Note: the PDK is modified. The flow below ran on IHP SG13G2 with a modified .lib file, in which the cells' delays, pin capacitances and power were randomly rescaled. The results are therefore not those of the original IHP SG13G2. The other PDK files (.lef, .gds, wire RC) are unchanged.

`config.mk`:
```
export PLATFORM = ihp-sg13g2
export DESIGN_NAME = uart_telemetry_fsm
export DESIGN_NICKNAME = d
export VERILOG_FILES = /design/src/rtl/uart_fmt_pkg.sv /design/src/rtl/uart_byte_sender.sv /design/src/rtl/uart_telemetry_fsm.sv
export SDC_FILE = /design/constraint.sdc
export NUM_CORES = 1
export LEC_CHECK = 0
export ABC_CLOCK_PERIOD_IN_PS = 3100
export BUFFER_PORTS_ARGS = -buffer_cell sg13g2_buf_2
export CORE_UTILIZATION = 58
export DETAILED_ROUTE_END_ITERATION = 7
export LIB_FILES = /design/modified/sg13g2_stdcell_typ_1p20V_25C.lib
export PLACE_DENSITY = 0.93
export SLEW_MARGIN = 20
export SYNTH_ARGS = -nofsm -noshare
export SYNTH_HDL_FRONTEND = slang
export SYNTH_HIERARCHICAL = 1
export SYNTH_SLANG_ARGS = --single-unit
```
`constraint.sdc`:
```
create_clock -name clk -period 3.1 [get_ports clk]
set_clock_uncertainty 0.15 [all_clocks]
set_input_delay 0.155 -clock clk [delete_from_list [all_inputs] [get_ports clk]]
set_output_delay 0.155 -clock clk [all_outputs]
set_load 0.02 [all_outputs]
```
`src/rtl/uart_fmt_pkg.sv`:
```
// Shared types and ASCII helpers for the telemetry line formatter.
package uart_fmt_pkg;

   typedef enum logic [3:0] {
      ST_IDLE, ST_READ, ST_SEQ_HI, ST_SEQ_LO, ST_COLON,
      ST_DIGIT, ST_SEP, ST_CR, ST_LF
   } fsm_state_e;

   typedef enum logic [1:0] {
      TX_IDLE, TX_SEND, TX_WAIT
   } tx_state_e;

   localparam logic [7:0] CHR_CR    = 8'h0D;
   localparam logic [7:0] CHR_LF    = 8'h0A;
   localparam logic [7:0] CHR_COLON = 8'h3A;

   // Uppercase hex digit.
   function automatic logic [7:0] nibble_to_ascii(input logic [3:0] n);
      if (n < 4'd10) return 8'h30 + {4'h0, n};
      else           return 8'h37 + {4'h0, n};
   endfunction

endpackage

```
`src/rtl/uart_byte_sender.sv`:
```
// One-byte SEND/WAIT handshake with the UART: a single start pulse,
// then wait for done. Done is only honoured in WAIT.
module uart_byte_sender
   import uart_fmt_pkg::*;
(
   input  logic       clk,
   input  logic       reset_n,
   input  logic       clr,
   input  logic       load,
   input  logic [7:0] load_byte,
   input  logic       uart_tx_done,
   output logic       uart_start_tx,
   output logic [7:0] uart_tx_din,
   output logic       byte_done
);

   tx_state_e  st_q, st_d;
   logic       start_q, start_d;
   logic [7:0] din_q, din_d;

   always_comb begin
      st_d      = st_q;
      start_d   = 1'b0;
      din_d     = din_q;
      byte_done = 1'b0;
      case (st_q)
         TX_IDLE: if (load) begin
            start_d = 1'b1;
            din_d   = load_byte;
            st_d    = TX_SEND;
         end
         TX_SEND: st_d = TX_WAIT;
         TX_WAIT: if (uart_tx_done) begin
            byte_done = 1'b1;
            st_d      = TX_IDLE;
         end
         default: st_d = TX_IDLE;
      endcase
      if (clr) begin
         st_d      = TX_IDLE;
         start_d   = 1'b0;
         din_d     = 8'h00;
         byte_done = 1'b0;
      end
   end

   always_ff @(posedge clk) begin
      if (!reset_n) begin
         st_q    <= TX_IDLE;
         start_q <= 1'b0;
         din_q   <= 8'h00;
      end else begin
         st_q    <= st_d;
         start_q <= start_d;
         din_q   <= din_d;
      end
   end

   assign uart_start_tx = start_q;
   assign uart_tx_din   = din_q;

endmodule

```
`src/rtl/uart_telemetry_fsm.sv`:
```
// Pops one FIFO record per frame and streams it as an ASCII hex line:
// optional "NN:" prefix, separator-joined fields, CR LF or LF.
module uart_telemetry_fsm
   import uart_fmt_pkg::*;
#(
   parameter int         FIELD_WIDTH = 32,
   parameter int         NUM_FIELDS  = 3,
   parameter logic [7:0] SEP_CHAR    = 8'h2C,
   parameter bit         SEQ_EN      = 1'b1
) (
   input  logic                                clk,
   input  logic                                reset_n,
   input  logic                                fsm_en,
   input  logic                                mode_crlf,
   input  logic                                mode_zs,
   input  logic                                uart_tx_done,
   output logic                                uart_start_tx,
   output logic [7:0]                          uart_tx_din,
   input  logic [NUM_FIELDS*FIELD_WIDTH-1:0]   fifo_rd_data,
   input  logic                                fifo_empty,
   output logic                                fifo_rd_en,
   output logic                                busy,
   output logic [7:0]                          seq_num
);

   localparam int NDIG  = FIELD_WIDTH / 4;
   localparam int REC_W = NUM_FIELDS * FIELD_WIDTH;
   localparam int DIG_W = (NDIG > 1) ? $clog2(NDIG) : 1;
   localparam int FLD_W = (NUM_FIELDS > 1) ? $clog2(NUM_FIELDS) : 1;

   fsm_state_e       state_q;
   logic [REC_W-1:0] rec_q;
   logic             crlf_q, zs_q, nz_q, sent_q, send_q;
   logic [7:0]       byte_q, seq_q;
   logic [DIG_W-1:0] digit_q;
   logic [FLD_W-1:0] field_q;

   logic             byte_done, last_dig, last_fld, skip;
   logic [3:0]       nib;
   logic [7:0]       emit_byte;
   fsm_state_e       nxt_state;

   // The record shifts left one nibble per digit, so the current nibble
   // is always at the top and the next field follows on naturally.
   assign nib      = rec_q[REC_W-1 -: 4];
   assign last_dig = (digit_q == DIG_W'(NDIG - 1));
   assign last_fld = (field_q == FLD_W'(NUM_FIELDS - 1));
   assign skip     = (state_q == ST_DIGIT) && zs_q && !nz_q && (nib == 4'h0) && !last_dig;

   always_comb begin
      emit_byte = 8'h00;
      nxt_state = ST_IDLE;
      case (state_q)
         ST_SEQ_HI: begin emit_byte = nibble_to_ascii(seq_q[7:4]); nxt_state = ST_SEQ_LO; end
         ST_SEQ_LO: begin emit_byte = nibble_to_ascii(seq_q[3:0]); nxt_state = ST_COLON;  end
         ST_COLON:  begin emit_byte = CHR_COLON;                   nxt_state = ST_DIGIT;  end
         ST_DIGIT: begin
            emit_byte = nibble_to_ascii(nib);
            if (!last_dig)     nxt_state = ST_DIGIT;
            else if (!last_fld) nxt_state = ST_SEP;
            else               nxt_state = crlf_q ? ST_CR : ST_LF;
         end
         ST_SEP:    begin emit_byte = SEP_CHAR; nxt_state = ST_DIGIT; end
         ST_CR:     begin emit_byte = CHR_CR;   nxt_state = ST_LF;    end
         ST_LF:     begin emit_byte = CHR_LF;   nxt_state = ST_IDLE;  end
         default:   ;
      endcase
   end

   always_ff @(posedge clk) begin
      if (!reset_n) begin
         state_q <= ST_IDLE;
         rec_q   <= '0;
         crlf_q  <= 1'b0;
         zs_q    <= 1'b0;
         nz_q    <= 1'b0;
         sent_q  <= 1'b0;
         send_q  <= 1'b0;
         byte_q  <= 8'h00;
         seq_q   <= 8'h00;
         digit_q <= '0;
         field_q <= '0;
      end else if (!fsm_en) begin
         state_q <= ST_IDLE;
         sent_q  <= 1'b0;
         send_q  <= 1'b0;
         byte_q  <= 8'h00;
         nz_q    <= 1'b0;
         digit_q <= '0;
         field_q <= '0;
      end else begin
         send_q <= 1'b0;
         case (state_q)
            ST_IDLE: if (!fifo_empty) state_q <= ST_READ;
            ST_READ: begin
               rec_q   <= fifo_rd_data;
               crlf_q  <= mode_crlf;
               zs_q    <= mode_zs;
               nz_q    <= 1'b0;
               sent_q  <= 1'b0;
               digit_q <= '0;
               field_q <= '0;
               state_q <= SEQ_EN ? ST_SEQ_HI : ST_DIGIT;
            end
            default: begin
               if (!sent_q) begin
                  if (skip) begin
                     rec_q   <= rec_q << 4;
                     digit_q <= digit_q + DIG_W'(1);
                  end else begin
                     send_q <= 1'b1;
                     byte_q <= emit_byte;
                     sent_q <= 1'b1;
                     if (state_q == ST_DIGIT) begin
                        rec_q <= rec_q << 4;
                        nz_q  <= 1'b1;
                     end
                  end
               end else if (byte_done) begin
                  sent_q  <= 1'b0;
                  state_q <= nxt_state;
                  if (state_q == ST_DIGIT) begin
                     if (!last_dig) digit_q <= digit_q + DIG_W'(1);
                     else begin
                        digit_q <= '0;
                        nz_q    <= 1'b0;
                        if (!last_fld) field_q <= field_q + FLD_W'(1);
                     end
                  end
                  if (state_q == ST_LF) seq_q <= seq_q + 8'd1;
               end
            end
         endcase
      end
   end

   uart_byte_sender u_sender (
      .clk          (clk),
      .reset_n      (reset_n),
      .clr          (!fsm_en),
      .load         (send_q),
      .load_byte    (byte_q),
      .uart_tx_done (uart_tx_done),
      .uart_start_tx(uart_start_tx),
      .uart_tx_din  (uart_tx_din),
      .byte_done    (byte_done)
   );

   // Pop is issued from IDLE so the record is on fifo_rd_data in READ.
   assign fifo_rd_en = reset_n && fsm_en && (state_q == ST_IDLE) && !fifo_empty;
   assign busy       = (state_q != ST_IDLE);
   assign seq_num    = seq_q;

endmodule

```
`ihp-sg13g2_excerpts/config.mk`:
```
# From ihp-sg13g2/config.mk (excerpt)
# The design's config.mk overrides what is set with ?=.
export DONT_USE_CELLS += \
sg13g2_lgcp_1 \
sg13g2_sighold \
sg13g2_slgcp_1 \
sg13g2_dfrbp_2
export MIN_ROUTING_LAYER    ?= Metal2
export MAX_ROUTING_LAYER    ?= Metal5
```
`ihp-sg13g2_excerpts/tech.lef`:
```
# From ihp-sg13g2/lef/sg13g2_tech.lef (excerpt)
LAYER Metal1
  TYPE ROUTING ;
  DIRECTION HORIZONTAL ;
  PITCH 0.42 ;
  WIDTH 0.16 ;
END Metal1
LAYER Metal2
  TYPE ROUTING ;
  DIRECTION VERTICAL ;
  PITCH 0.48 ;
  WIDTH 0.20 ;
END Metal2
LAYER Metal3
  TYPE ROUTING ;
  DIRECTION HORIZONTAL ;
  PITCH 0.42 ;
  WIDTH 0.20 ;
END Metal3
LAYER Metal4
  TYPE ROUTING ;
  DIRECTION VERTICAL ;
  PITCH 0.48 ;
  WIDTH 0.20 ;
END Metal4
LAYER Metal5
  TYPE ROUTING ;
  DIRECTION HORIZONTAL ;
  PITCH 0.42 ;
  WIDTH 0.20 ;
END Metal5
# From ihp-sg13g2/lef/sg13g2_stdcell.lef (excerpt)
SITE CoreSite
  CLASS CORE ;
  SIZE 0.48 BY 3.78 ;
END CoreSite
```
`ihp-sg13g2_excerpts/setRC.tcl`:
```
# From ihp-sg13g2/setRC.tcl (excerpt)
# kohm/um and pF/um, for estimates until the routed wires are extracted.
set_layer_rc -layer Metal2 -resistance 2.53519E-03 -capacitance 1.69121E-04
set_layer_rc -layer Metal3 -resistance 1.54329E-03 -capacitance 1.82832E-04
set_layer_rc -layer Metal4 -resistance 6.31424E-04 -capacitance 1.66454E-04
set_layer_rc -layer Metal5 -resistance 6.84051E-04 -capacitance 8.57431E-05
set_wire_rc -signal -resistance 2.07259E-03 -capacitance 1.73072E-04
set_wire_rc -clock -resistance 2.48603E-03 -capacitance 1.44812E-04
```
`ihp-sg13g2_excerpts/modified/cells.lib`:
```
/* modified .lib (not the original values) */
/* Excerpt of the modified library that the flow read. Cells: for some kinds of gate, the type with
   the most total area after synthesis of the first run. Some cells of the worst setup path after
   layout of the first run are included. Delay tables are given for some arcs of that path, cut to
   the rows and columns near its slews and loads. Of an arc's conditions, only those that set its
   delay on the path are kept. Further tables are examples, with their first few index points only.
   Everything else is left out. */
/* /design/modified/sg13g2_stdcell_typ_1p20V_25C.lib (modified) */
library (sg13g2_stdcell_typ_1p20V_25C) {
  delay_model : table_lookup;
  capacitive_load_unit (1,pf);
  leakage_power_unit : "1pW";
  time_unit : "1ns";
  voltage_unit : "1V";
  nom_voltage : 1.2;
  power_lut_template (POWER_7x7ds1) {
    variable_1 : input_transition_time;
    variable_2 : total_output_net_capacitance;
  }
  lu_table_template (TIMING_DELAY_7x7ds1) {
    variable_1 : input_net_transition;
    variable_2 : total_output_net_capacitance;
  }
  power_lut_template (passive_POWER_7x1ds1) {
    variable_1 : input_transition_time;
  }
  cell (sg13g2_a21oi_1) {
    area : 9.072;
    cell_leakage_power : 135.083;
    pin (Y) {
      direction : "output";
      function : "!((A1*A2)+B1)";
      timing () {
        related_pin : "A1";
        timing_sense : negative_unate;
        timing_type : combinational;
        cell_rise (TIMING_DELAY_7x7ds1) {
          index_1 ("0.0186, 0.0966, 0.174");
          index_2 ("0.001, 0.0234");
          values ( \
            "0.0516012, 0.196573", \
            "0.0799126, 0.232278", \
            "0.0954103, 0.262297" \
          );
        }
      }
    }
    pin (A1) {
      direction : "input";
      capacitance : 0.00394824;
    }
    pin (A2) {
      direction : "input";
      capacitance : 0.00399483;
    }
    pin (B1) {
      direction : "input";
      capacitance : 0.00377056;
    }
  }
  cell (sg13g2_and2_1) {
    area : 9.072;
    cell_leakage_power : 196.782;
    pin (X) {
      direction : "output";
      function : "(A*B)";
      timing () {
        related_pin : "B";
        timing_sense : positive_unate;
        timing_type : combinational;
        cell_fall (TIMING_DELAY_7x7ds1) {
          index_1 ("0.0186, 0.0966");
          index_2 ("0.001, 0.0234, 0.039");
          values ( \
            "0.0725049, 0.139199, 0.180561", \
            "0.114892, 0.18292, 0.224453" \
          );
        }
      }
      internal_power () {
        related_pin : "B";
        rise_power (POWER_7x7ds1) {
          index_1 ("0.0186, 0.0966, 0.174");
          index_2 ("0.001, 0.0234, 0.039");
          values ( \
            "0.00985339, 0.0103609, 0.0103638", \
            "0.00954252, 0.00999682, 0.0101183", \
            "0.00948589, 0.00986458, 0.00990842" \
          );
        }
      }
    }
    pin (A) {
      direction : "input";
      capacitance : 0.0029748;
    }
    pin (B) {
      direction : "input";
      capacitance : 0.00296726;
    }
  }
  cell (sg13g2_buf_1) {
    area : 7.2576;
    cell_leakage_power : 184.229;
    pin (X) {
      direction : "output";
      function : "A";
      timing () {
        related_pin : "A";
        timing_sense : positive_unate;
        timing_type : combinational;
        cell_rise (TIMING_DELAY_7x7ds1) {
          index_1 ("0.0186, 0.0966");
          index_2 ("0.0648, 0.108");
          values ( \
            "0.34392, 0.522944", \
            "0.394388, 0.573686" \
          );
        }
      }
    }
    pin (A) {
      direction : "input";
      capacitance : 0.00224076;
    }
  }
  cell (sg13g2_dfrbpq_1) {
    area : 48.9888;
    cell_leakage_power : 924.034;
    pin (Q) {
      direction : "output";
      function : "IQ";
      timing () {
        related_pin : "CLK";
        timing_sense : non_unate;
        timing_type : rising_edge;
        cell_fall (TIMING_DELAY_7x7ds1) {
          index_1 ("0.0186, 0.0966");
          index_2 ("0.0234, 0.039");
          values ( \
            "0.202844, 0.236419", \
            "0.239447, 0.273155" \
          );
        }
      }
    }
    pin (CLK) {
      direction : "input";
      capacitance : 0.00376676;
      internal_power () {
        rise_power (passive_POWER_7x1ds1) {
          index_1 ("0.0186, 0.0966");
          values ( \
            "0.0134771, 0.0130058" \
          );
        }
      }
    }
    pin (D) {
      direction : "input";
      capacitance : 0.00193068;
    }
    pin (RESET_B) {
      direction : "input";
      capacitance : 0.00691786;
    }
    ff (IQ,IQN) {
      clear : "RESET_B'";
      clocked_on : "CLK";
      next_state : "D";
    }
  }
  cell (sg13g2_inv_1) {
    area : 5.4432;
    cell_leakage_power : 86.3144;
    pin (Y) {
      direction : "output";
      function : "!(A)";
      timing () {
        related_pin : "A";
        timing_sense : negative_unate;
        timing_type : combinational;
        cell_rise (TIMING_DELAY_7x7ds1) {
          index_1 ("0.0186, 0.0966, 0.174");
          index_2 ("0.001, 0.0234, 0.039");
          values ( \
            "0.0236494, 0.0976314, 0.147358", \
            "0.0458084, 0.146486, 0.198193", \
            "0.0568782, 0.185185, 0.242923" \
          );
        }
      }
    }
    pin (A) {
      direction : "input";
      capacitance : 0.00301082;
    }
  }
  cell (sg13g2_mux2_1) {
    area : 18.144;
    cell_leakage_power : 566.58;
    pin (X) {
      direction : "output";
      function : "(!S*A0)+(S*A1)";
      timing () {
        related_pin : "S";
        timing_sense : negative_unate;
        timing_type : combinational;
        when : "(A0 * !A1)";
        cell_fall (TIMING_DELAY_7x7ds1) {
          index_1 ("0.174, 0.3294, 0.6408");
          index_2 ("0.001, 0.0234");
          values ( \
            "0.218391, 0.292843", \
            "0.252874, 0.327432", \
            "0.303311, 0.377897" \
          );
        }
      }
      internal_power () {
        related_pin : "S";
        rise_power (POWER_7x7ds1) {
          index_1 ("0.0186, 0.0966");
          index_2 ("0.001, 0.0234");
          values ( \
            "0.00835063, 0.00870078", \
            "0.0082666, 0.00859899" \
          );
        }
      }
    }
    pin (A0) {
      direction : "input";
      capacitance : 0.0035313;
    }
    pin (A1) {
      direction : "input";
      capacitance : 0.00366345;
    }
    pin (S) {
      direction : "input";
      capacitance : 0.00641389;
    }
  }
  cell (sg13g2_nand2_1) {
    area : 7.2576;
    cell_leakage_power : 98.3072;
    pin (Y) {
      direction : "output";
      function : "!(A*B)";
      timing () {
        related_pin : "A";
        timing_sense : negative_unate;
        timing_type : combinational;
        cell_rise (TIMING_DELAY_7x7ds1) {
          index_1 ("0.0186, 0.0966, 0.174");
          index_2 ("0.001, 0.0234, 0.039");
          values ( \
            "0.0304421, 0.116393, 0.174329", \
            "0.0585655, 0.173547, 0.23355", \
            "0.0726003, 0.218833, 0.286002" \
          );
        }
      }
    }
    pin (A) {
      direction : "input";
      capacitance : 0.00323224;
    }
    pin (B) {
      direction : "input";
      capacitance : 0.00333549;
    }
  }
  cell (sg13g2_nor2_1) {
    area : 7.2576;
    cell_leakage_power : 171.652;
    pin (Y) {
      direction : "output";
      function : "!(A+B)";
      timing () {
        related_pin : "A";
        timing_sense : negative_unate;
        timing_type : combinational;
        cell_rise (TIMING_DELAY_7x7ds1) {
          index_1 ("0.0966, 0.174");
          index_2 ("0.001, 0.0234, 0.039");
          values ( \
            "0.116787, 0.363191, 0.523535", \
            "0.139673, 0.411529, 0.573918" \
          );
        }
      }
    }
    pin (A) {
      direction : "input";
      capacitance : 0.00288865;
    }
    pin (B) {
      direction : "input";
      capacitance : 0.00277311;
    }
  }
  cell (sg13g2_o21ai_1) {
    area : 9.072;
    cell_leakage_power : 327.998;
    pin (Y) {
      direction : "output";
      function : "!((A1+A2)*B1)";
      timing () {
        related_pin : "A1";
        timing_sense : negative_unate;
        timing_type : combinational;
        cell_rise (TIMING_DELAY_7x7ds1) {
          index_1 ("0.0186, 0.0966");
          index_2 ("0.001, 0.0234, 0.039");
          values ( \
            "0.0802098, 0.268352, 0.397181", \
            "0.114418, 0.307238, 0.436406" \
          );
        }
      }
    }
    pin (A1) {
      direction : "input";
      capacitance : 0.00428187;
    }
    pin (A2) {
      direction : "input";
      capacitance : 0.00424256;
    }
    pin (B1) {
      direction : "input";
      capacitance : 0.00407623;
    }
  }
  cell (sg13g2_or2_1) {
    area : 9.072;
    cell_leakage_power : 148.215;
    pin (X) {
      direction : "output";
      function : "(A+B)";
      timing () {
        related_pin : "B";
        timing_sense : positive_unate;
        timing_type : combinational;
        cell_fall (TIMING_DELAY_7x7ds1) {
          index_1 ("0.0966, 0.174, 0.3294");
          index_2 ("0.001, 0.0234");
          values ( \
            "0.198201, 0.308483", \
            "0.236284, 0.349111", \
            "0.291836, 0.409735" \
          );
        }
      }
    }
    pin (A) {
      direction : "input";
      capacitance : 0.00271563;
    }
    pin (B) {
      direction : "input";
      capacitance : 0.00252683;
    }
  }
  cell (sg13g2_tiehi) {
    area : 7.2576;
    cell_leakage_power : 74.3246;
    pin (L_HI) {
      direction : "output";
      function : "1";
    }
  }
  cell (sg13g2_xnor2_1) {
    area : 14.5152;
    cell_leakage_power : 274.621;
    pin (Y) {
      direction : "output";
      function : "!(A^B)";
      timing () {
        related_pin : "A";
        timing_sense : non_unate;
        timing_type : combinational;
        cell_rise (TIMING_DELAY_7x7ds1) {
          index_1 ("0.0186, 0.0966, 0.174");
          index_2 ("0.001, 0.0234");
          values ( \
            "0.097913, 0.335547", \
            "0.147488, 0.393449", \
            "0.178285, 0.443461" \
          );
        }
      }
    }
    pin (A) {
      direction : "input";
      capacitance : 0.00635262;
    }
    pin (B) {
      direction : "input";
      capacitance : 0.00574979;
    }
  }
}
```
(results with the modified .lib)
After elaboration in Yosys (flattened, before gate mapping)
Index checks and enable logic that the tools add are counted.
Storage, ports and cells
  flip-flop bits (word level): 137
  output and inout bits: 19
  logic and storage cells: 136
Cells by class
  add/sub/neg operators: 9
  magnitude comparators: 3
  equal/unequal tests: 21
  mux-type cells: 46
  bitwise operators: 6
  reductions and logical operators: 37
Operators by type and width (number)
  96-bit two-way mux: 3
  96-bit case mux with 2 select lines: 1
  7-bit case mux with 7 select lines: 1
  6-bit by 4-bit adder with 7-bit output, first input constant: 6
  4-bit two-way mux: 6
  7-bit two-way mux: 3
  4-bit case mux with 5 select lines: 1
  4-bit by 3-bit equality test with 1-bit output, second input constant: 4
  3-bit two-way mux: 5
  2-bit two-way mux: 7
  1-bit two-way mux: 13
  4-bit less-than comparator, second input constant: 3
  3-bit nonzero test: 4
  5-bit AND reduction: 2
  3-bit by 1-bit inequality test with 1-bit output, second input constant: 3
  3-bit AND reduction: 3
  8-bit by 1-bit adder with 8-bit output, second input constant: 1
  4-bit by 2-bit equality test with 1-bit output, second input constant: 2
  4-bit zero test: 2
  4-bit case mux with 2 select lines: 1
  2-bit AND reduction: 4
  4-bit AND reduction: 2
  2-bit nonzero test: 4
  1-bit logical AND: 7
  21 further kinds: 34

Logic depth before layout (Yosys ltp)
Gate-level depths: netlist of the first run.
  depth after elaboration: 8
  mapped depth: 9
  depth with buffers taken out: 7

Modules after synthesis
The synthesis of the first run kept the hierarchy.
By module, submodules not included
  uart_telemetry_fsm: instances 1, cells each 680, area each 12914.8 um^2
  uart_byte_sender: instances 1, cells each 51, area each 950.7 um^2

Least setup slack after synthesis of the first run
No wires, ideal clock.
  path type: input to register
  from: input fsm_en
  to: register seq_q[7], in the netlist seq_num[7]
  library setup time: 116 ps
  arrival: 2205 ps
  required time: 2834 ps
  path slack: 628 ps
  cell stages on the path: 8
  buffers on the path: 1
  cell sequence: buf_2 inv_1 nor3_1 nand2_2 nor4_2 nand4_1 xnor2_1 and2_1
Between the ends
  longest elaborated chain between the ends: 2
RTL lines
  start: declaration: line uart_telemetry_fsm.sv:13  | input logic fsm_en,
  1-bit two-way mux: line uart_byte_sender.sv:39  | if (clr) begin
  via byte_done: line uart_telemetry_fsm.sv:38  | logic byte_done, last_dig, last_fld, skip;
  5-bit AND reduction (no line)
  end signal: assignment: line uart_telemetry_fsm.sv:130  | if (state_q == ST_LF) seq_q <= seq_q + 8'd1;
  end: declaration: line uart_telemetry_fsm.sv:34  | logic [7:0] byte_q, seq_q;
The timed path passes the listed nets, and every way through them passes these cells.
A chain may end at the register's enable or synchronous reset.

Worst setup path in the final report of the first run
  from: register state_q[2]
  to: register rec_q[95]
Between the ends
  longest elaborated chain between the ends: 8
  elaborated cells between the ends (all ways): 14
RTL lines
  start: declaration: line uart_telemetry_fsm.sv:31  | fsm_state_e state_q;
  start signal: assignment: line uart_telemetry_fsm.sv:103  | state_q <= SEQ_EN ? ST_SEQ_HI : ST_DIGIT;
  start signal: assignment: line uart_telemetry_fsm.sv:121  | state_q <= nxt_state;
  4-bit by 3-bit equality test with 1-bit output: line uart_telemetry_fsm.sv:48, uart_telemetry_fsm.sv:114
  1-bit logical AND (4 in series): line uart_telemetry_fsm.sv:48  | assign skip = (state_q == ST_DIGIT) && zs_q && !nz_q && (nib == 4'h0) && !last_dig;
  96-bit two-way mux: line uart_telemetry_fsm.sv:107  | if (skip) begin
  96-bit two-way mux: line uart_telemetry_fsm.sv:106  | if (!sent_q) begin
  96-bit case mux with 2 select lines: line uart_telemetry_fsm.sv:93  | case (state_q)
  end signal: assignment: line uart_telemetry_fsm.sv:96  | rec_q <= fifo_rd_data;
  end signal: assignment: line uart_telemetry_fsm.sv:108  | rec_q <= rec_q << 4;
  end signal: assignment: line uart_telemetry_fsm.sv:115  | rec_q <= rec_q << 4;
  end: declaration: line uart_telemetry_fsm.sv:32  | logic [REC_W-1:0] rec_q;
Several ways; a longest one is shown, not always the timed one. The select of a mux whose other input is x is not followed.

Use of the excerpt's cells after synthesis of the first run
Cells by type
  dfrbpq_1: number 136, total area 6662.5 um^2
  mux2_1: number 188, total area 3411.1 um^2
  and2_1: number 112, total area 1016.1 um^2
  o21ai_1: number 35, total area 317.5 um^2
  a21oi_1: number 28, total area 254.0 um^2
  buf_1: number 33, total area 239.5 um^2
  nand2_1: number 26, total area 188.7 um^2
  nor2_1: number 20, total area 145.2 um^2
  xnor2_1: number 9, total area 130.6 um^2
  inv_1: number 18, total area 98.0 um^2
  or2_1: number 5, total area 45.4 um^2
  tiehi: number 2, total area 14.5 um^2
  types not in the excerpt (24): number 119, total area 1342.6 um^2
  total: number 731, total area 13865.6 um^2

Slew, load and delay along the final worst setup path of the first run
With extracted wires. A load is pins plus wire; the timer also models wire resistance, so a delay can differ from the table's value at that load.
Start of the path
  path type: register to register
  clock arrival at the launching flip-flop: 0.5847 ns
Arcs
  dfrbpq_1: pins CLK to Q, edges rise to fall, input wire delay 0.0000 ns, input slew 0.0404 ns, load 0.0360 pF, cell delay 0.2395 ns, output arrival 0.8242 ns
  or2_1: pins B to X, edges fall to fall, input wire delay 0.0008 ns, input slew 0.1120 ns, load 0.0158 pF, cell delay 0.2791 ns, output arrival 1.1041 ns
  nor2_1: pins A to Y, edges fall to rise, input wire delay 0.0001 ns, input slew 0.1112 ns, load 0.0208 pF, cell delay 0.3425 ns, output arrival 1.4466 ns
  buf_8: pins A to X, edges rise to rise, input wire delay 0.0004 ns, input slew 0.3680 ns, load 0.0557 pF, cell delay 0.2735 ns, output arrival 1.7206 ns
  buf_1: pins A to X, edges rise to rise, input wire delay 0.0014 ns, input slew 0.0786 ns, load 0.0678 pF, cell delay 0.3945 ns, output arrival 2.1164 ns
  mux2_1: pins S to X, edges rise to fall, input wire delay 0.0013 ns, input slew 0.4166 ns, load 0.0042 pF, cell delay 0.2776 ns, output arrival 2.3953 ns
  mux2_1: pins A0 to X, edges fall to fall, input wire delay 0.0000 ns, input slew 0.0446 ns, load 0.0036 pF, cell delay 0.1314 ns, output arrival 2.5267 ns
  and2_1: pins B to X, edges fall to fall, input wire delay 0.0000 ns, input slew 0.0424 ns, load 0.0043 pF, cell delay 0.0952 ns, output arrival 2.6220 ns
  dlygate4sd3_1: pins A to X, edges fall to fall, input wire delay 0.0000 ns, input slew 0.0363 ns, load 0.0029 pF, cell delay 0.5591 ns, output arrival 3.1811 ns
End of the path
  arrival: 3.1812 ns
  required time: 3.4184 ns
  path slack: 0.2372 ns

(results with the modified .lib)
==> results.py, run 1 <==
metrics = {
    "setup_path": {
        "crit_path_end_kind": "flop",
        "critPathRequiredTime_ps": 3420,
        "worstPathArrival_ps": 3180,
        "start_kind": "flop",
        "critPathKind": "flop to flop",
        "cp_max_fo": 8,
    },
    "floorplan": {
        "core_mm2": 0.0233,
        "taps": 0,
        "dieHeight_um": 190,
        "initial_core_util": 0.595,
        "die_x_um": 190,
        "design.die.area_mm2": 0.0360,
        "num_io_pins": 122,
        "row_count": 40,
    },
    "detailed_routing": {
        "routedWlPerCell_um": 28.5,
        "drc_errors": 0,
        "routed_wl_um": 33200,
        "ant_nets": 0,
        "drt-initial-drc-count": 535,
        "metal4_length_um": 2220,
        "num_vias": 6825,
        "post_drt_via_cell_ratio": 5.86,
        "dr_wl_metal3_um": 12300,
        "drt-metal2-wl_um": 18700,
        "dr.pass1.iters": 4,
        "routed.top_layer": "Metal4",
    },
    "sta": {
        "fin_crit_sh": 0.923,
        "finalSetupViolations": 0,
        "tightest_slew_ps": 680,
        "hold_violations": 0,
        "min_period_ps": 2860,
        "drv_slew": 0,
        "relSlewSlack": 0.729,
        "holdWs_ps": 174,
        "fin_setup_tns_ps": 0,
        "rsz0062_at_grt": "no",
        "fmaxAchievable_mhz": 349,
        "drv_fanout": 1,
        "setup_slack_ps": 237,
    },
    "grt": {
        "antenna_found_initial": 0,
        "globalRouteOverflowTotal": 0,
        "grt_pass1_vias": 6978,
        "grtUsageTotal": 0.125,
        "grt_max_degree": 17,
        "grt_pass1_wl_um": 50800,
    },
    "pwr": {
        "switching_share": 0.158,
        "clkPwrFrac": 0.424,
        "p_sw_mw": 0.896,
        "p_leak_nw": 707,
        "p_int_mw": 4.79,
        "pwr-share-seq": 0.512,
        "power_density_mw_per_mm2": 295,
        "ir_drop_uv": 9110,
        "total_power_mw": 5.68,
        "combPwrFrac": 0.063,
    },
    "place": {
        "io_buffers": 121,
        "place_hpwl_um": 20000,
        "place_ws_ps": 590,
        "gp_congestion": 0.520,
        "placed_cells": 1001,
        "place_area_mm2": 0.0159,
    },
    "finish": {
        "antenna_cells": 0,
        "final_cell_mix": "188 x mux2_1, 136 x dfrbpq_1, 136 x tiehi, 125 x buf_2, 112 x and2_1",
        "final_common_cell": "mux2_1",
        "finalNonFillerCells": 1164,
        "final_area_mm2": 0.0193,
        "drive_above_1_share": 0.164,
        "nNetsFinal": 1261,
        "fill_cells": 735,
        "postLayoutCoreUtil": 0.828,
        "syn2layout_area_growth_pct": 39.1,
    },
    "clock_network": {
        "cts.repair.resized": 0,
        "clk_latency_ps": 590,
        "cts_tree": "built",
        "clkTransAtPathRegs_ps": 40,
        "clkSinkCount": 136,
        "numCtsBuffers": 49,
        "clockBufferDepth": 3,
        "cts_max_level": 5,
        "clock-root-buffer": "buf_8",
    },
    "synthesis": {
        "synth_cell_types": 36,
        "syn_area_mm2": 0.0139,
        "postSynthAreaPerCell_um2": 19.0,
        "yosysWarnings": 4,
        "seq_area_frac_synth": 0.481,
        "postSynthCellCount": 731,
        "ys_ff_latch": 136,
    },
    "status": {
        "status": "complete, but fails checks",
        "violations": "fanout limit",
    },
    "hold_path": {
        "hold_class": "flop to flop",
    },
    "run": {
        "cap_violations": 0,
    },
}
==> power groups by stage <==
| stage | clock network [mW] | logic, mW | registers, mW |
|---|---|---|---|
| after floorplan | 0 | 0.179 | 2.95 |
| after global placement | 0 | 0.250 | 2.95 |
| after detailed placement | 0 | 0.255 | 2.95 |
| after CTS | 2.41 | 0.341 | 2.91 |
| after global routing | 2.52 | 0.382 | 2.91 |
| final | 2.41 | 0.361 | 2.91 |
==> what timing repair did <==
item                                   4_1_cts  5_1_grt
setup buffers                                0        0
setup endpoints to repair                    0        0
hold buffers                               106        0
endpoints found under the hold margin      107        0
==> cell type report <==
cell class / instances / area [um2] / share of cell area
multi-input combinational: 516 / 6500 / 0.337
sequential: 136 / 6660 / 0.345
clock buffer: 57 / 1620 / 0.0840
inverter: 18 / 98.0 / 0.00508
tie: 137 / 994 / 0.0516
timing repair buffer: 300 / 3410 / 0.177
==> critical path: stages (launching register included) <==
cell           delay (ps)
dfrbpq_1              240
or2_1                 280
nor2_1                340
buf_8                 270
buf_1                 390
mux2_1                280
mux2_1                130
and2_1                100
dlygate4sd3_1         560
==> worst paths after layout <==
path / start / endpoint / slack (ps) / depth (start not counted)
worst min-delay path: u_sender/uart_tx_din[1] / u_sender/uart_tx_din[1] / 170 / 2
worst min register to register: u_sender/uart_tx_din[1] / u_sender/uart_tx_din[1] / 170 / 2
worst max-delay path: state_q[2] / rec_q[95] / 240 / 8
worst max register to register: state_q[2] / rec_q[95] / 240 / 8
==> layer usage <==
layer   global-route usage  up-vias
Metal3               0.158      298
Metal4              0.0118        0
Metal2               0.354     3179
Metal5                   0        -
Metal1                   -     3348
==> cell families (layout without fill, tap and decap cells) <==
group / Yosys count / after routing / synth area share
AOI/OAI and AO/OA: 71 / 71 / 0.0487
buffers and inverters: 76 / 375 / 0.0488
DFF: 136 / 136 / 0.481
and+or+nand+nor: 247 / 247 / 0.164
xor gates and xnor gates: 10 / 10 / 0.0105
other: 3 / 137 / 0.00157
muxes: 188 / 188 / 0.246
==> registers in the layout, indices dropped and copies added, names as in the netlist <==
register,flops
seq_num,8
state_q,4
sent_q,1
rec_q,96
crlf_q,1
u_sender/uart_start_tx,1
u_sender/st_q,2
send_q,1
u_sender/uart_tx_din,8
field_q,2
digit_q,3
zs_q,1
nz_q,1
byte_q,7
==> synthesized netlist by cell type, drive strengths merged <==
library cell	number	area share
mux2	188	0.25
dfrbpq	136	0.48
and2	112	0.073
buf	58	0.042
o21ai	35	0.023
a21oi	28	0.018
nand2	27	0.014
nor2	22	0.012
inv	18	0.0071
nand4	17	0.013
nor3	15	0.0098
nand2b	13	0.0089
nor2b	11	0.0075
xnor2	9	0.0094
nand3	8	0.0052
nor4	5	0.0047
or2	5	0.0033
a21o	3	0.0027
a221oi	3	0.0031
and4	3	0.0031
nand3b	3	0.0027
or3	3	0.0027
a22oi	2	0.0016
and3	2	0.0018
tiehi	2	0.0010
or4	1	0.0010
tielo	1	0.00052
xor2	1	0.0010
No activity file was read; power rests on OpenSTA's default activity.
==> run 2: changes to the inputs <==
--- a/config.mk
+++ b/config.mk
@@ -7,10 +7,10 @@
 export LEC_CHECK = 0
 export ABC_CLOCK_PERIOD_IN_PS = 3100
 export BUFFER_PORTS_ARGS = -buffer_cell sg13g2_buf_2
-export CORE_UTILIZATION = 58
+export CORE_UTILIZATION = 25
 export DETAILED_ROUTE_END_ITERATION = 7
 export LIB_FILES = /design/modified/sg13g2_stdcell_typ_1p20V_25C.lib
-export PLACE_DENSITY = 0.93
+export PLACE_DENSITY = 0.52
 export SLEW_MARGIN = 20
 export SYNTH_ARGS = -nofsm -noshare
 export SYNTH_HDL_FRONTEND = slang
(results with the modified .lib)
==> results.py, run 2 (same netlist as run 1, synthesis figures left out) <==
metrics = {
    "sta": {
        "relSlewSlack": 0.746,
        "min_period_ps": 2710,
        "rsz0062_at_grt": "no",
        "drv_slew": 0,
        "tightest_slew_ps": 637,
        "fmaxAchievable_mhz": 369,
        "drv_fanout": 1,
        "hold_violations": 0,
        "finalSetupViolations": 0,
        "holdWs_ps": 172,
        "fin_crit_sh": 0.875,
        "fin_setup_tns_ps": 0,
    },
    "finish": {
        "fill_cells": 3454,
        "multi_input_area_mm2": 0.00651,
        "seqCellArea_mm2": 0.00666,
        "nNetsFinal": 1260,
        "final_area_mm2": 0.0193,
        "final_cell_mix": "188 x mux2_1, 136 x dfrbpq_1, 136 x tiehi, 123 x buf_2, 112 x and2_1",
        "syn2layout_area_growth_pct": 39.0,
        "final_common_cell": "mux2_1",
        "largest_reg_flops": 96,
        "regMostFlops": "rec_q",
        "drive_above_1_share": 0.164,
        "antenna_cells": 0,
    },
    "pwr": {
        "power_density_mw_per_mm2": 294,
        "p_leak_nw": 3110,
        "ir_drop_uv": 3650,
    },
    "floorplan": {
        "dieHeight_um": 271,
        "core_mm2": 0.0542,
        "row_count": 61,
        "initial_core_util": 0.256,
        "design.die.area_mm2": 0.0732,
        "die_x_um": 271,
        "taps": 0,
        "num_io_pins": 122,
    },
    "setup_path": {
        "r2r-end": "seq_num[2]",
        "cp_num_buf_inv": 4,
        "worstPathArrival_ps": 3040,
        "critPathRequiredTime_ps": 3430,
        "crit_family": "simple AND/OR/NAND/NOR gates",
        "cp.depth": 10,
        "start_kind": "input pin",
        "worstRegToRegCells": 8,
        "endpoint": "seq_num[2]",
        "critical_path.max_stage_delay_ps": 610,
        "cp_max_fo": 6,
        "rrSetupSlack_ps": 460,
        "worstSetupStartpoint": "fsm_en",
        "crit_path_top_delay_cell": "nor4_2",
        "path_cells": "dlygate4sd3_1 -> buf_2 -> inv_1 -> nor3_1 -> nand2_2 -> nor4_2 -> buf_1 -> nand2_1 -> xnor2_1 -> and2_1",
        "crit_path_end_kind": "flop",
        "critPathKind": "input pin to flop",
        "r2r_start": "u_sender/st_q[0]",
    },
    "detailed_routing": {
        "drt-initial-drc-count": 232,
        "routedWlPerCell_um": 25.0,
        "dr.pass1.iters": 4,
        "num_vias": 6052,
        "routed_wl_um": 29000,
        "ant_nets": 0,
        "post_drt_via_cell_ratio": 5.20,
        "drc_errors": 0,
    },
    "status": {
        "violations": "fanout limit",
        "status": "complete, but fails checks",
    },
    "hold_path": {
        "hold_path_depth": 2,
        "hold_class": "flop to flop",
    },
    "grt": {
        "grt_max_degree": 17,
        "grt_pass1_vias": 6704,
        "grt_pass1_wl_um": 44600,
        "grtUsageTotal": 0.0525,
        "globalRouteOverflowTotal": 0,
        "antenna_found_initial": 0,
    },
    "clock_network": {
        "cts_max_level": 5,
        "clkTransAtPathRegs_ps": 40,
        "clockBufferDepth": 3,
        "clkSinkCount": 136,
        "numCtsBuffers": 49,
        "clock-root-buffer": "buf_8",
        "clk_latency_ps": 600,
        "cts_tree": "built",
    },
    "place": {
        "io_buffers": 121,
        "place_hpwl_um": 21700,
        "place_area_mm2": 0.0160,
        "gp_congestion": 0.512,
    },
    "run": {
        "cap_violations": 0,
    },
}
-- run 2: cell count changes in the layout (fill, tap and decap cells not counted), sizes merged --
cell	delta
dlygate4sd3	-3
buf	+2
-- run 2: worst min-delay path by stage --
stage | start | to | slack [ps]
after global routing | u_sender/uart_tx_din[5] | u_sender/uart_tx_din[5] | 200
final | u_sender/uart_tx_din[5] | u_sender/uart_tx_din[5] | 170
after global placement | u_sender/uart_tx_din[5] | u_sender/uart_tx_din[5] | 160
after detailed placement | u_sender/uart_tx_din[5] | u_sender/uart_tx_din[5] | 170
after CTS | u_sender/uart_tx_din[5] | u_sender/uart_tx_din[5] | 180
after floorplan | byte_q[4] | u_sender/uart_tx_din[4] | 150
-- run 2: through the flow --
stage,worst slack [ps],instances,total power [mW],util
after global placement,250,1003,3.22,0.294
final,388,1163,5.67,0.355
after CTS,244,1163,5.71,0.355
after floorplan,628,865,3.13,-
after global routing,14.4,1163,5.82,0.355
after detailed placement,290,1003,3.22,0.294
-- run 2: worst register-to-register path, stage delays in order (launching register included) --
cell      delay [ps]
dfrbpq_1         190
nand2b_2         160
nor3_1           460
nand2_2          200
nor4_2           610
buf_1            310
nand2_1          110
xnor2_1          210
and2_1           120
-- run 2: power breakdown --
| part | internal, mW | switching (mW) |
|---|---|---|
| registers | 2.91 | 0.00661 |
| clock network | 1.68 | 0.728 |
| logic | 0.198 | 0.148 |
| total | 4.79 | 0.883 |
-- run 2: metal layers --
metal   global-route usage  wire [um]  vias up
Metal1                   -          -     3348
Metal2               0.121      15000     2664
Metal3              0.0916      13900       40
Metal4                   0        132        0
Metal5                   0          0        -
-- run 2: layout make-up --
cell class,count,share of cell area
flip-flops and latches,136,0.346
multi-input cells,516,0.338
repair buffers,299,0.176
clock buffers,57,0.0841
tie cells,137,0.0516
inverters,18,0.00509
-- run 2: timing repair --
item	in CTS	in global routing
setup buffers	0	0
hold buffers	103	0
gates resized for setup	0	1
setup endpoints to repair	0	1
endpoints found under the hold margin	104	0
==> run 3: changes to the inputs <==
--- a/config.mk
+++ b/config.mk
@@ -7,12 +7,13 @@
 export LEC_CHECK = 0
 export ABC_CLOCK_PERIOD_IN_PS = 3100
 export BUFFER_PORTS_ARGS = -buffer_cell sg13g2_buf_2
+export CELL_PAD_IN_SITES_DETAIL_PLACEMENT = 0
+export CELL_PAD_IN_SITES_GLOBAL_PLACEMENT = 1
 export CORE_UTILIZATION = 25
 export DETAILED_ROUTE_END_ITERATION = 7
 export LIB_FILES = /design/modified/sg13g2_stdcell_typ_1p20V_25C.lib
-export PLACE_DENSITY = 0.52
+export PLACE_DENSITY = 0.59
 export SLEW_MARGIN = 20
 export SYNTH_ARGS = -nofsm -noshare
 export SYNTH_HDL_FRONTEND = slang
-export SYNTH_HIERARCHICAL = 1
 export SYNTH_SLANG_ARGS = --single-unit
(results with the modified .lib)
==> results.py, run 3 <==
metrics = {
    "status": {
        "status": "complete, but fails checks",
        "violations": "fanout limit",
    },
    "hold_path": {
        "hold_class": "flop to flop",
    },
    "pwr": {
        "combPwrFrac": 0.065,
        "p_int_mw": 4.76,
        "clkPwrFrac": 0.425,
        "ir_drop_uv": 2570,
        "power_density_mw_per_mm2": 297,
        "p_sw_mw": 0.899,
        "total_power_mw": 5.66,
        "switching_share": 0.159,
        "pwr-share-seq": 0.510,
        "p_leak_nw": 3210,
    },
    "floorplan": {
        "die_x_um": 273,
        "initial_core_util": 0.254,
        "core_mm2": 0.0556,
        "num_io_pins": 122,
        "row_count": 62,
        "dieHeight_um": 273,
        "design.die.area_mm2": 0.0743,
        "taps": 0,
    },
    "finish": {
        "fill_cells": 3593,
        "nNetsFinal": 1235,
        "postLayoutCoreUtil": 0.344,
        "antenna_cells": 0,
        "regMostFlops": "rec_q",
        "drive_above_1_share": 0.177,
        "final_cell_mix": "192 x mux2_1, 135 x dfrbpq_1, 135 x tiehi, 129 x buf_2, 111 x and2_1",
        "syn2layout_area_growth_pct": 35.3,
        "finalNonFillerCells": 1137,
        "final_common_cell": "mux2_1",
        "largest_reg_flops": 96,
    },
    "sta": {
        "hold_violations": 0,
        "relSlewSlack": 0.804,
        "fmaxAchievable_mhz": 358,
        "finalSetupViolations": 0,
        "rsz0062_at_grt": "no",
        "tightest_slew_ps": 491,
        "fin_crit_sh": 0.901,
        "fin_setup_tns_ps": 0,
        "drv_slew": 0,
        "drv_fanout": 1,
        "min_period_ps": 2790,
    },
    "grt": {
        "globalRouteOverflowTotal": 0,
        "metal4_usage": 0.000865,
        "grt_pass1_wl_um": 44100,
        "antenna_found_initial": 0,
        "grt_max_degree": 17,
        "grt_pass1_vias": 6485,
        "grt_busiest_layer": "Metal2",
        "use_metal2": 0.128,
        "use_metal3": 0.0828,
        "grtUsageTotal": 0.0518,
    },
    "setup_path": {
        "worstPathArrival_ps": 2490,
        "cp_num_buf_inv": 3,
        "critical_path.max_stage_delay_ps": 390,
        "crit_path_end_kind": "primary output",
        "critPathRequiredTime_ps": 2790,
        "start_kind": "flop",
        "crit_path_top_delay_cell": "nor3_1",
        "path_cells": "buf_1 -> nor3_1 -> buf_2 -> nand2_1 -> nor3_1 -> buf_2",
        "crit_family": "simple AND/OR/NAND/NOR gates",
        "cp_max_fo": 8,
        "critPathKind": "flop to primary output",
    },
    "synthesis": {
        "synthTopCellsByArea": "dfrbpq_1 47%, mux2_1 25%, and2_1 7.1%",
        "ys.flop_type": "dfrbpq_1",
        "synth_area_leader_cell": "dfrbpq_1",
        "ys_ff_latch": 135,
        "postSynthCellCount": 716,
        "seq_area_frac_synth": 0.469,
        "syn_area_mm2": 0.0141,
        "synth_cell_types": 36,
        "ys_top_cells_by_count": "192 x mux2_1, 135 x dfrbpq_1, 111 x and2_1, 32 x nand2_1, 30 x buf_1",
        "postSynthAreaPerCell_um2": 19.7,
        "yosys.area.top_type_share": 0.469,
        "yosysWarnings": 1,
        "post-synth-top-count-cell": "mux2_1",
    },
    "detailed_routing": {
        "drc_errors": 0,
        "num_vias": 5763,
        "routed_wl_um": 28800,
        "dr.pass1.iters": 4,
        "drt-initial-drc-count": 220,
        "routedWlPerCell_um": 25.3,
        "post_drt_via_cell_ratio": 5.07,
        "ant_nets": 0,
    },
    "clock_network": {
        "clkTransAtPathRegs_ps": 50,
        "clockBufferDepth": 3,
        "cts_max_level": 5,
        "clkSinkCount": 135,
        "clk_latency_ps": 590,
        "numCtsBuffers": 49,
        "cts_tree": "built",
        "clock-root-buffer": "buf_8",
    },
    "place": {
        "io_buffers": 120,
        "gp_congestion": 0.492,
        "place_hpwl_um": 21800,
        "placed_cells": 978,
    },
    "run": {
        "cap_violations": 0,
    },
}
## run 3: cell types whose count changed in the layout (fill, tap and decap cells not counted), sizes merged, moves of 4 or more
cell / delta
o21ai: -22
nand4: -12
nor2b: +8
inv: -7
a221oi: +5
a22oi: +5
nand2: +5
nand2b: -5
buf: -4
mux2: +4
## run 3: area by class of cell
class	count	area, um2	area share
sequential	135	6610	0.346
multi-input combinational	503	6470	0.339
timing repair buffer	296	3360	0.176
clock buffer	56	1610	0.0841
tie	136	987	0.0517
inverter	11	59.9	0.00314
## run 3: tightest hold or removal path, cell delays in order, from the launching register on
cell	delay, ps
dfrbpq_1	180
nand2_1	50
a21oi_1	60
## run 3: kinds of logic after synthesis
family	after synthesis	share of synthesized area
other cells	2	0.00103
xor+xnor	9	0.00926
simple gates	243	0.159
compound gates	59	0.0432
buf+inv	76	0.0715
flops	135	0.469
mux	192	0.247
## run 3: metal layers
metal | part of all wire | wire length, um | vias up
Metal3 | 0.42 | 12200 | 47
Metal4 | 0.012 | 350 | 0
Metal2 | 0.57 | 16300 | 2443
Metal1 | - | - | 3273
Metal5 | 0 | 0 | -
## run 3: worst paths after layout
check	depth (start not counted)	to	startpoint	slack, ps
setup reg to reg	8	rec_q[33]	state_q[0]	700
setup / recovery	6	fifo_rd_en	state_q[1]	310
hold / removal	2	u_sender.uart_tx_din[2]	u_sender.uart_tx_din[2]	170
hold reg to reg	2	u_sender.uart_tx_din[2]	u_sender.uart_tx_din[2]	170
## run 3: timing repair
item                                   CTS  global route
hold buffers                           103             0
setup buffers                            0             0
setup endpoints to repair                0             1
endpoints found under the hold margin  107             0
resized for setup                        0             1
## run 3: power by group through the flow
| stage | combinational, mW | clock [mW] | sequential [mW] |
|---|---|---|---|
| finish | 0.365 | 2.41 | 2.89 |
| floorplan | 0.217 | 0 | 2.93 |
| detailed placement | 0.287 | 0 | 2.93 |
| global placement | 0.288 | 0 | 2.93 |
| global route | 0.399 | 2.55 | 2.89 |
| CTS | 0.369 | 2.46 | 2.89 |
## run 3: per-stage QoR
stage                     hold slack, ps  cell area [um2]  setup WS [ps]
after floorplan                      148            15100           1180
after global placement               166            15800            702
after detailed placement             167            15800            644
after CTS                            179            19100            162
after global routing                 203            19100            113
final                                175            19100            305
